<file path="config.mk">
export PLATFORM = ihp-sg13g2
export DESIGN_NAME = jump_issue_scheduler
export DESIGN_NICKNAME = d
export VERILOG_FILES = /design/src/rtl/jump_sched_pkg.sv /design/src/rtl/jump_addr_calc.sv /design/src/rtl/jump_issue_scheduler.sv
export SDC_FILE = /design/constraint.sdc
export NUM_CORES = 1
export LEC_CHECK = 0
export ABC_AREA = 1
export BUFFER_PORTS_ARGS = -buffer_cell sg13g2_buf_2
export CELL_PAD_IN_SITES_DETAIL_PLACEMENT = 0
export CELL_PAD_IN_SITES_GLOBAL_PLACEMENT = 2
export CORE_MARGIN = 20
export CORE_UTILIZATION = 34
export CTS_BUF_LIST = sg13g2_buf_8
export DETAILED_ROUTE_END_ITERATION = 8
export GPL_TIMING_DRIVEN = 1
export PLACE_DENSITY = 0.88
export REMOVE_ABC_BUFFERS = 1
export SYNTH_ARGS = -nofsm -noshare
export SYNTH_HDL_FRONTEND = slang
export SYNTH_HIERARCHICAL = 1
export SYNTH_SLANG_ARGS = --single-unit
</file>
<file path="constraint.sdc">
create_clock -name clock -period 8.4 [get_ports clock]
set_clock_uncertainty 0.15 [all_clocks]
set_input_delay 1.68 -clock clock [delete_from_list [all_inputs] [get_ports clock]]
set_output_delay 1.68 -clock clock [all_outputs]
set_load 0.01 [all_outputs]
</file>
<file path="src/rtl/jump_sched_pkg.sv">
// Shared types for the jump issue scheduler: func bit positions, the S1 uop record and
// the ROB-index age comparison.
package jump_sched_pkg;

  localparam int unsigned FUNC_JALR_BIT  = 0;
  localparam int unsigned FUNC_AUIPC_BIT = 1;

  // Uop fields are sized for the widest configuration; narrower instances zero-extend.
  localparam int unsigned UOP_XLEN  = 64;
  localparam int unsigned UOP_ROB_W = 8;
  localparam int unsigned UOP_ID_W  = 2;

  typedef struct packed {
    logic [UOP_XLEN-1:0]  src;
    logic [UOP_XLEN-1:0]  pc;
    logic [19:0]          imm_min;
    logic [6:0]           func;
    logic                 is_rvc;
    logic                 rob_flag;
    logic [UOP_ROB_W-1:0] rob_value;
    logic [UOP_ID_W-1:0]  src_id;
  } jump_uop_t;

  // True when robIdx A is younger than robIdx B.
  function automatic logic is_after(input logic                 flag_a,
                                    input logic [UOP_ROB_W-1:0] val_a,
                                    input logic                 flag_b,
                                    input logic [UOP_ROB_W-1:0] val_b);
    return (flag_a ^ flag_b) ^ (val_a > val_b);
  endfunction

endpackage

</file>
<file path="src/rtl/jump_addr_calc.sv">
// Combinational jump/auipc address calculation on the S1 uop: offset, target, next pc
// and the writeback result.
module jump_addr_calc
  import jump_sched_pkg::*;
#(
  parameter int unsigned XLEN = 64
) (
  input  logic [XLEN-1:0] i_src,
  input  logic [XLEN-1:0] i_pc,
  input  logic [19:0]     i_imm,
  input  logic [6:0]      i_func,
  input  logic            i_is_rvc,
  output logic [XLEN-1:0] o_result,
  output logic [XLEN-1:0] o_target
);

  logic signed [31:0] w_off32;
  logic [XLEN-1:0]    w_offset;
  logic [XLEN-1:0]    w_target;
  logic [XLEN-1:0]    w_snpc;
  logic               w_unused;

  always_comb begin
    w_off32 = '0;
    if (i_func[FUNC_JALR_BIT]) begin
      w_off32 = {{20{i_imm[11]}}, i_imm[11:0]};
    end else if (i_func[FUNC_AUIPC_BIT]) begin
      w_off32 = {i_imm, 12'b0};
    end else begin
      w_off32 = {{11{i_imm[19]}}, i_imm, 1'b0};
    end
  end

  assign w_offset = XLEN'(w_off32);
  assign w_target = i_src + w_offset;
  assign w_snpc   = i_pc + (i_is_rvc ? XLEN'(2) : XLEN'(4));
  assign o_result = i_func[FUNC_AUIPC_BIT] ? w_target : w_snpc;
  assign o_target = {w_target[XLEN-1:1], 1'b0};

  assign w_unused = ^{i_func[6:2], w_target[0]};

endmodule

</file>
<file path="src/rtl/jump_issue_scheduler.sv">
// Round-robin shared jump/auipc unit: S1 holds the granted uop, S2 holds the computed
// answer behind valid/ready, and redirects kill younger uops in either stage.
module jump_issue_scheduler
  import jump_sched_pkg::*;
#(
  parameter int unsigned NUM_REQ = 2,
  parameter int unsigned XLEN    = 64,
  parameter int unsigned ROB_W   = 8
) (
  input  logic                       clock,
  input  logic                       reset,
  input  logic [NUM_REQ-1:0]         io_in_valid,
  output logic [NUM_REQ-1:0]         io_in_ready,
  input  logic [NUM_REQ*XLEN-1:0]    io_in_src,
  input  logic [NUM_REQ*XLEN-1:0]    io_in_pc,
  input  logic [NUM_REQ*20-1:0]      io_in_immMin,
  input  logic [NUM_REQ*7-1:0]       io_in_func,
  input  logic [NUM_REQ-1:0]         io_in_isRVC,
  input  logic [NUM_REQ-1:0]         io_in_robFlag,
  input  logic [NUM_REQ*ROB_W-1:0]   io_in_robValue,
  input  logic                       io_redirect_valid,
  input  logic                       io_redirect_robFlag,
  input  logic [ROB_W-1:0]           io_redirect_robValue,
  input  logic                       io_redirect_level,
  output logic                       io_out_valid,
  input  logic                       io_out_ready,
  output logic [XLEN-1:0]            io_out_result,
  output logic [XLEN-1:0]            io_out_target,
  output logic                       io_out_isAuipc,
  output logic                       io_out_robFlag,
  output logic [ROB_W-1:0]           io_out_robValue,
  output logic [$clog2(NUM_REQ)-1:0] io_out_srcId,
  output logic [15:0]                io_stallCnt
);

  localparam int unsigned ID_W = $clog2(NUM_REQ);

  logic [ID_W-1:0]  r_rr;
  logic             r_s1_valid;
  jump_uop_t        r_s1;
  logic             r_s2_valid;
  logic [XLEN-1:0]  r_s2_result;
  logic [XLEN-1:0]  r_s2_target;
  logic             r_s2_is_auipc;
  logic             r_s2_rob_flag;
  logic [ROB_W-1:0] r_s2_rob_value;
  logic [ID_W-1:0]  r_s2_src_id;
  logic [15:0]      r_stall_cnt;

  logic [ID_W-1:0]  w_idx;
  logic [ID_W-1:0]  w_gnt;
  logic             w_gnt_valid;
  logic [ID_W-1:0]  w_rr_next;
  logic             w_accept;
  logic             w_fire;
  logic             w_s1_adv;
  logic             w_kill_new;
  logic             w_kill_s1;
  logic             w_kill_s2;
  jump_uop_t        w_new;
  logic [XLEN-1:0]  w_calc_result;
  logic [XLEN-1:0]  w_calc_target;
  logic             w_unused_s1;

  function automatic logic f_killed(input logic                 redir_valid,
                                    input logic                 redir_level,
                                    input logic                 redir_flag,
                                    input logic [UOP_ROB_W-1:0] redir_val,
                                    input logic                 flag,
                                    input logic [UOP_ROB_W-1:0] val);
    return redir_valid & (is_after(flag, val, redir_flag, redir_val) |
                          (redir_level & (flag == redir_flag) & (val == redir_val)));
  endfunction

  // Scan rr, rr+1, ... and take the first valid port.
  always_comb begin
    w_gnt_valid = 1'b0;
    w_gnt       = '0;
    w_idx       = '0;
    for (int i = 0; i < NUM_REQ; i++) begin
      w_idx = ID_W'((32'(r_rr) + 32'(i)) % NUM_REQ);
      if (!w_gnt_valid && io_in_valid[w_idx]) begin
        w_gnt_valid = 1'b1;
        w_gnt       = w_idx;
      end
    end
  end

  assign w_rr_next = ID_W'((32'(w_gnt) + 32'd1) % NUM_REQ);
  assign w_fire    = r_s2_valid & io_out_ready;
  assign w_s1_adv  = r_s1_valid & (~r_s2_valid | io_out_ready);
  assign w_accept  = w_gnt_valid & (~r_s1_valid | w_s1_adv) & ~reset;

  always_comb begin
    io_in_ready = '0;
    w_new       = '0;
    for (int p = 0; p < NUM_REQ; p++) begin
      io_in_ready[p] = w_accept & (w_gnt == ID_W'(p));
      if (w_gnt == ID_W'(p)) begin
        w_new.src       = UOP_XLEN'(io_in_src[p*XLEN +: XLEN]);
        w_new.pc        = UOP_XLEN'(io_in_pc[p*XLEN +: XLEN]);
        w_new.imm_min   = io_in_immMin[p*20 +: 20];
        w_new.func      = io_in_func[p*7 +: 7];
        w_new.is_rvc    = io_in_isRVC[p];
        w_new.rob_flag  = io_in_robFlag[p];
        w_new.rob_value = UOP_ROB_W'(io_in_robValue[p*ROB_W +: ROB_W]);
        w_new.src_id    = UOP_ID_W'(p);
      end
    end
  end

  assign w_kill_new = f_killed(io_redirect_valid, io_redirect_level, io_redirect_robFlag,
                               UOP_ROB_W'(io_redirect_robValue), w_new.rob_flag,
                               w_new.rob_value);
  assign w_kill_s1  = f_killed(io_redirect_valid, io_redirect_level, io_redirect_robFlag,
                               UOP_ROB_W'(io_redirect_robValue), r_s1.rob_flag,
                               r_s1.rob_value);
  assign w_kill_s2  = f_killed(io_redirect_valid, io_redirect_level, io_redirect_robFlag,
                               UOP_ROB_W'(io_redirect_robValue), r_s2_rob_flag,
                               UOP_ROB_W'(r_s2_rob_value));

  jump_addr_calc #(
    .XLEN (XLEN)
  ) u_addr_calc (
    .i_src    (r_s1.src[XLEN-1:0]),
    .i_pc     (r_s1.pc[XLEN-1:0]),
    .i_imm    (r_s1.imm_min),
    .i_func   (r_s1.func),
    .i_is_rvc (r_s1.is_rvc),
    .o_result (w_calc_result),
    .o_target (w_calc_target)
  );

  always_ff @(posedge clock or posedge reset) begin
    if (reset) begin
      r_rr           <= '0;
      r_s1_valid     <= 1'b0;
      r_s1           <= '0;
      r_s2_valid     <= 1'b0;
      r_s2_result    <= '0;
      r_s2_target    <= '0;
      r_s2_is_auipc  <= 1'b0;
      r_s2_rob_flag  <= 1'b0;
      r_s2_rob_value <= '0;
      r_s2_src_id    <= '0;
      r_stall_cnt    <= '0;
    end else begin
      if (w_accept) begin
        r_rr       <= w_rr_next;
        r_s1_valid <= ~w_kill_new;
        r_s1       <= w_new;
      end else if (w_s1_adv || w_kill_s1) begin
        r_s1_valid <= 1'b0;
      end

      // A surviving S1 reloads S2 even in the cycle S2 fires.
      if (w_s1_adv && !w_kill_s1) begin
        r_s2_valid     <= 1'b1;
        r_s2_result    <= w_calc_result;
        r_s2_target    <= w_calc_target;
        r_s2_is_auipc  <= r_s1.func[FUNC_AUIPC_BIT];
        r_s2_rob_flag  <= r_s1.rob_flag;
        r_s2_rob_value <= r_s1.rob_value[ROB_W-1:0];
        r_s2_src_id    <= r_s1.src_id[ID_W-1:0];
      end else if (w_fire || w_kill_s2) begin
        r_s2_valid <= 1'b0;
      end

      if (r_s2_valid && !io_out_ready && (r_stall_cnt != 16'hFFFF)) begin
        r_stall_cnt <= r_stall_cnt + 16'd1;
      end
    end
  end

  assign w_unused_s1 = ^r_s1;

  assign io_out_valid    = r_s2_valid;
  assign io_out_result   = r_s2_result;
  assign io_out_target   = r_s2_target;
  assign io_out_isAuipc  = r_s2_is_auipc;
  assign io_out_robFlag  = r_s2_rob_flag;
  assign io_out_robValue = r_s2_rob_value;
  assign io_out_srcId    = r_s2_src_id;
  assign io_stallCnt     = r_stall_cnt;

endmodule
</file>
==> key figures, run 1 <==
Run status
  • Status: finished, final reports clean

Synthesis
  • Syn avg cell area: about 13 µm²
  • Syn Std Cell Area: 37000 µm²
  • Ys Warns: 4
  • Mapped Cells: 2837

Die
  • # Taps: 0
  • Rows: 86
  • Num ports: just over 500
  • Core area: approximately 110000 µm²
  • Die area: roughly 140000 µm²
  • Die H: ~370 µm
  • Die Wd: between 300 and 400 µm
  • Initial Util: 0.345

Setup path
  • Worst path slowest cell: nor2b_1
  • Startpoint Class: input port
  • Origin of the worst setup path: io_out_ready
  • Crit path to: io_in_ready[0]
  • Worst Path Arrival: about 3 ns
  • Kind of critical path: input port to output port
  • Worst r2r path cells: 42
  • Worst R2R Start: r_s1[13]
  • Cell mode on critical path: buf_2
  • Worst reg2reg endpoint: io_out_result[54]
  • Flop2flop setup slack: around 4.0 ns
  • WP buf/inv: 3
  • Max FO, Critical Path: 8
  • Cell Chain, Critical Path: buf_2 > nor2b_1 > a21oi_1 > o21ai_1 > buf_1 > nor2_1 > buf_2
  • Req. time, crit path: about 6.6 ns
  • Crit end category: output port
  • Top delay family on crit path: simple AND/OR/NAND/NOR gates
  • Slowest stage delay, CP: slightly above 0.3 ns
  • Levels on crit path: 7

Pwr
  • Switching pwr: ~1.8 mW
  • Clock power share: 0.158
  • Peak supply drop: a little under 7 mV
  • Sequential power share: 0.507
  • Power Density: roughly 130 nW/µm²
  • Total power: 5.73 mW
  • Combinational power share: 0.335
  • P_int: roughly 3.9 mW
  • Switching share of total power: 0.316
  • Pleak: ~4100 nW

Timing
  • Max-fanout violation count: 0
  • Relative slew slack: 0.818
  • Slew @ Worst Pin: between 0.4 and 0.5 ns
  • Final setup viols: 0
  • Hold_ws: ~0.13 ns
  • Tmin final: just under 5 ns
  • RSZ-0062 raised after global routing: no
  • Final Hold Viols: 0
  • Highest Clock Rate: around 0.2 GHz
  • Slew Viols, Final: 0
  • Period Utilization, post-route: 0.580

Place
  • Port-buffer cells: slightly below 500
  • Dpl hpwl: roughly 84 mm
  • Post-Place Cell Area: 41900 µm²
  • Gpl congestion: 0.568

Cells and area
  • Commonest cells after routing, fill and taps aside: nand2_1, buf_2, o21ai_1, dfrbpq_1, buf_1
  • Fin nets: about 3800
  • Share of cells above drive strength 1: 0.171
  • Ant diodes: 0
  • P&R area growth vs syn: 16.9%
  • Commonest non-fill, non-tap cell in the layout: nand2_1
  • Design area: ~43000 µm²

Clocking
  • Num CTS Buffers: 50
  • CTS tree: built
  • Clk root buf: buf_8
  • CTS sink count: between 300 and 400
  • Hold buffer count at cts: 0
  • H-tree depth: 3
  • Clk buf depth: 3
  • Reg clk slew, reported paths: about 0.03 ns
  • Worst-skew pair later-pin latency: ~0.32 ns
  • Post-CTS Setup Repair Bufs: 0
  • Resized cells post-CTS: 0

Route
  • Drt first pass iters: 5
  • DR DRC count: 0
  • Wirelength per Cell: 28.3 µm
  • WL final: between 90 and 100 mm
  • Metal4 WL: approximately 1.9 mm
  • Metal2 WL: around 50 mm
  • Drt via density: roughly 5.6
  • Metal3 WL: ~47 mm
  • Antenna viol nets, final: 0
  • 1st-iter DRT viols: approximately 750
  • DR vias: approximately 20000

Global routing
  • GR Overflow Total: 0
  • Initial antenna violation count: 0
  • First-pass GRT wire length: approximately 140 mm
  • Global router's overall resource usage: 0.0917
  • Vias in the first global route: slightly above 20000
  • Pin count of the biggest net entering global routing: 9

Hold path
  • Hold/Removal Path Class: register to register

Flow run
  • Max-cap viol count: 0
-- worst min-delay path by stage --
stage | start | endpoint | slack (ns) | cells after the start
floorplan | r_s1[103] | r_s1[103] | 0.12 | 2
global placement | io_out_result[56] | io_out_result[56] | 0.12 | 2
detailed placement | io_out_result[10] | io_out_result[10] | 0.13 | 2
CTS | io_out_target[32] | io_out_target[32] | 0.14 | 2
global route | io_out_target[12] | io_out_target[12] | 0.15 | 2
finish | io_out_target[9] | io_out_target[9] | 0.13 | 2
-- metrics by stage --
step / setup slack (ns) / util / setup TNS, ns / cells
floorplan: -4.22 / - / -338.53 / 2686
global route: 3.33 / 0.404 / 0 / 3496
detailed placement: 3.49 / 0.391 / 0 / 3435
global placement: 3.50 / 0.391 / 0 / 3435
finish: 3.53 / 0.404 / 0 / 3496
CTS: 3.49 / 0.404 / 0 / 3496
-- worst reg2reg max path, delay by kind of cell (launching register included) --
family                 cells  stage delay, ns
XOR/XNOR                   1            0.25
AO/OA/AOI/OAI              2            0.28
flip-flops                 1            0.27
AND/OR/NAND/NOR           35            2.76
buffers and inverters      4            0.57
-- cell type report --
type | instances | area (µm²)
clock buffer | 57 | 1340
clock inverter | 4 | 34.5
fill | 7025 | 63800
inverter | 241 | 1320
multi-input combinational | 2125 | 18600
sequential | 319 | 15600
tie | 1 | 7.26
timing repair buffer | 749 | 6330
-- registers in the layout, summed over array words and instances, names as in the netlist --
name	count
io_out_valid	1
r_s1_valid	1
r_s1	161
io_out_srcId	1
io_out_robValue	8
io_out_isAuipc	1
io_out_target	64
io_out_result	64
io_out_robFlag	1
io_stallCnt	16
r_rr	1
-- layer usage --
layer / share of wire / GRT usage / up-vias
Metal1: - / - / 10700
Metal2: 0.51 / 0.209 / 8681
Metal3: 0.47 / 0.161 / 200
Metal4: 0.019 / 0.000522 / 0
Metal5: 0 / 0 / -
-- power by group through the flow --
| stage | combinational, mW | sequential [mW] | clock (mW) |
|---|---|---|---|
| floorplan | 1.19 | 2.98 | 0 |
| global placement | 1.94 | 2.92 | 0 |
| detailed placement | 1.95 | 2.92 | 0 |
| CTS | 1.95 | 2.91 | 0.917 |
| global route | 2.16 | 2.95 | 0.971 |
| finish | 1.92 | 2.91 | 0.906 |
Note: power is estimated with default switching activity, not from simulation.
==> run 2: changes to the inputs <==
==> constraint.sdc (replaced) <==
create_clock -name clock -period 4.9 [get_ports clock]
set_clock_uncertainty 0.15 [all_clocks]
set_input_delay 0.98 -clock clock [delete_from_list [all_inputs] [get_ports clock]]
set_output_delay 0.98 -clock clock [all_outputs]
set_load 0.01 [all_outputs]
==> run 2 against run 1 <==
Compared with the run above: largest cell class unchanged; cell area up 0.22%; die area unchanged; sequential power up 71%; count of clock-buffer cells in the layout rose by 2; cell count is 0.17% higher; hold slack barely moved; first-iteration DRC count increased by 11%; critical endpoint is now io_out_result[58]; clock power rose by 75%; total power grew 72%.
==> key figures, run 2 (synthesis gave the netlist of run 1 again) <==
Route
  • Wirelength per Cell: 28.6 µm (+1.3%)
  • DR DRC count: 0 (unchanged)
  • Drt via density: 5.62 (+0.51%)
  • Drt first pass iters: 5 (unchanged)
  • WL final: 100 mm (+1.5%)
  • DR vias: 19700 (+0.68%)
  • Antenna viol nets, final: 0 (unchanged)
  • 1st-iter DRT viols: 835 (+11%)

Cells and area
  • Most flop-heavy register: r_s1
  • Ant diodes: 0 (unchanged)
  • Share of cells above drive strength 1: 0.174 (+0.00256)
  • Fin nets: 3839 (+0.16%)
  • Post-Layout Cell Count: 3502 (+0.17%)
  • Max FFs per register: 161 (unchanged)
  • Commonest cells after routing, fill and taps aside: nand2_1, buf_2, o21ai_1, dfrbpq_1, buf_1
  • Commonest non-fill, non-tap cell in the layout: nand2_1
  • P&R area growth vs syn: 17.2%
  • Post-route core utilization: 0.405 (+0.000882)
  • FILL cells: 7110 (+1.2%)

Place
  • Placed insts: 3441 (+0.17%)
  • Dpl hpwl: 84.9 mm (+0.64%)
  • Port-buffer cells: 493 (unchanged)
  • Gpl congestion: 0.568 (about the same)

Setup path
  • Slowest stage delay, CP: 0.43 ns (+0.12 ns)
  • Max FO, Critical Path: 7 (-1)
  • Crit end category: register
  • Worst path slowest cell: a221oi_1
  • Cell mode on critical path: nand2_1
  • Req. time, crit path: 4.96 ns (-1.61 ns)
  • Startpoint Class: register
  • Kind of critical path: register to register
  • Worst Path Arrival: 4.41 ns (+1.37 ns)

Die
  • # Taps: 0 (unchanged)
  • Die Wd: 370 µm (unchanged)
  • Die area: 137000 µm² (unchanged)
  • Num ports: 504 (unchanged)
  • Rows: 86 (unchanged)
  • Die H: 370 µm (unchanged)
  • Initial Util: 0.345 (unchanged)
  • Core area: 107000 µm² (unchanged)

Clocking
  • Num CTS Buffers: 50 (unchanged)
  • Clk root buf: buf_8
  • CTS sink count: 319 (unchanged)
  • Resized cells post-CTS: 0 (unchanged)
  • H-tree depth: 3 (unchanged)
  • Clk buf depth: 3 (unchanged)
  • Post-CTS Setup Repair Bufs: 0 (unchanged)
  • Hold buffer count at cts: 0 (unchanged)
  • Worst-skew pair later-pin latency: 0.33 ns (about the same)
  • Reg clk slew, reported paths: 0.04 ns (about the same)
  • CTS tree: built

Timing
  • Tmin final: around 4.3 ns
  • Highest Clock Rate: between 0.2 and 0.25 GHz
  • RSZ-0062 raised after global routing: no
  • Slew Viols, Final: 0 (unchanged)
  • Relative slew slack: 0.803 (-0.0144)
  • Hold_ws: 0.133 ns (+0.000407 ns)
  • Final setup viols: 0 (unchanged)
  • Setup TNS: 0 ns (unchanged)
  • Period Utilization, post-route: 0.887
  • Max-fanout violation count: 0 (unchanged)
  • Slew @ Worst Pin: 0.494 ns (+0.0362 ns)
  • Final Hold Viols: 0 (unchanged)

Global routing
  • Pin count of the biggest net entering global routing: 9 (unchanged)
  • GR Overflow Total: 0 (unchanged)
  • Initial antenna violation count: 0 (unchanged)
  • Global router's overall resource usage: 0.0931 (+0.00141)
  • Vias in the first global route: 20300 (+0.044%)
  • First-pass GRT wire length: 146 mm (+1.4%)

Run status
  • Status: finished, final reports clean

Hold path
  • Hold/Removal Path Class: register to register

Pwr
  • Total power: 9.89 mW (+72%)
  • Power Density: 228 nW/µm² (+72%)
  • Pleak: 4130 nW (-0.43%)
  • Peak supply drop: 11.3 mV (+66%)

Flow run
  • Max-cap viol count: 0 (unchanged)
-- run 2: path summary, 6_finish.rpt --
path,slack (ns),cells after the start,from,end
min reg2reg,0.13,2,io_out_target[9],io_out_target[9]
min,0.13,2,io_out_target[9],io_out_target[9]
max,0.55,41,r_s1[13],io_out_result[58]
min in group asynchronous,1.01,3,reset,r_s1[4]
max reg2reg,0.55,41,r_s1[13],io_out_result[58]
max in group asynchronous,2.59,7,reset,io_stallCnt[5]
-- run 2: per-stage QoR --
| stage | cell area [µm²] | setup slack, ns |
|---|---|---|
| after floorplan | 35500 | -6.32 |
| after global placement | 41900 | 0.688 |
| after detailed placement | 41900 | 0.601 |
| after CTS | 43300 | 0.596 |
| after global routing | 43300 | 0.0569 |
| final | 43300 | 0.554 |
-- run 2: power by group --
part           internal [mW]  switching, mW  total (mW)
combinational           1.25           2.07        3.32
sequential              4.61          0.372        4.98
clock                  0.886          0.701        1.59
total                   6.75           3.14        9.89
-- run 2: final cells by class --
class / count / area (µm²) / share of cell area
Clock buffer: 59 / 1390 / 0.0321
Sequential cell: 319 / 15600 / 0.361
Multi-Input combinational cell: 2125 / 18600 / 0.429
Clock inverter: 2 / 12.7 / 0.000293
Inverter: 241 / 1320 / 0.0303
Tie cell: 1 / 7.26 / 0.000167
Timing Repair Buffer: 755 / 6400 / 0.148
-- run 2: layer usage --
layer,GRT usage,routed length (µm),up-vias
Metal2,0.216,52300,8783
Metal3,0.161,46600,219
Metal1,-,-,10700
Metal4,0,1330,8
Metal5,0,66,-
-- run 2: worst max-delay path: cells and delay by family, from the launching register on --
kind / cells / cell delay [ns]
AOI/OAI and AO/OA: 1 / 0.43
and+or+nand+nor: 38 / 3.01
DFF: 1 / 0.29
buffers and inverters: 2 / 0.38
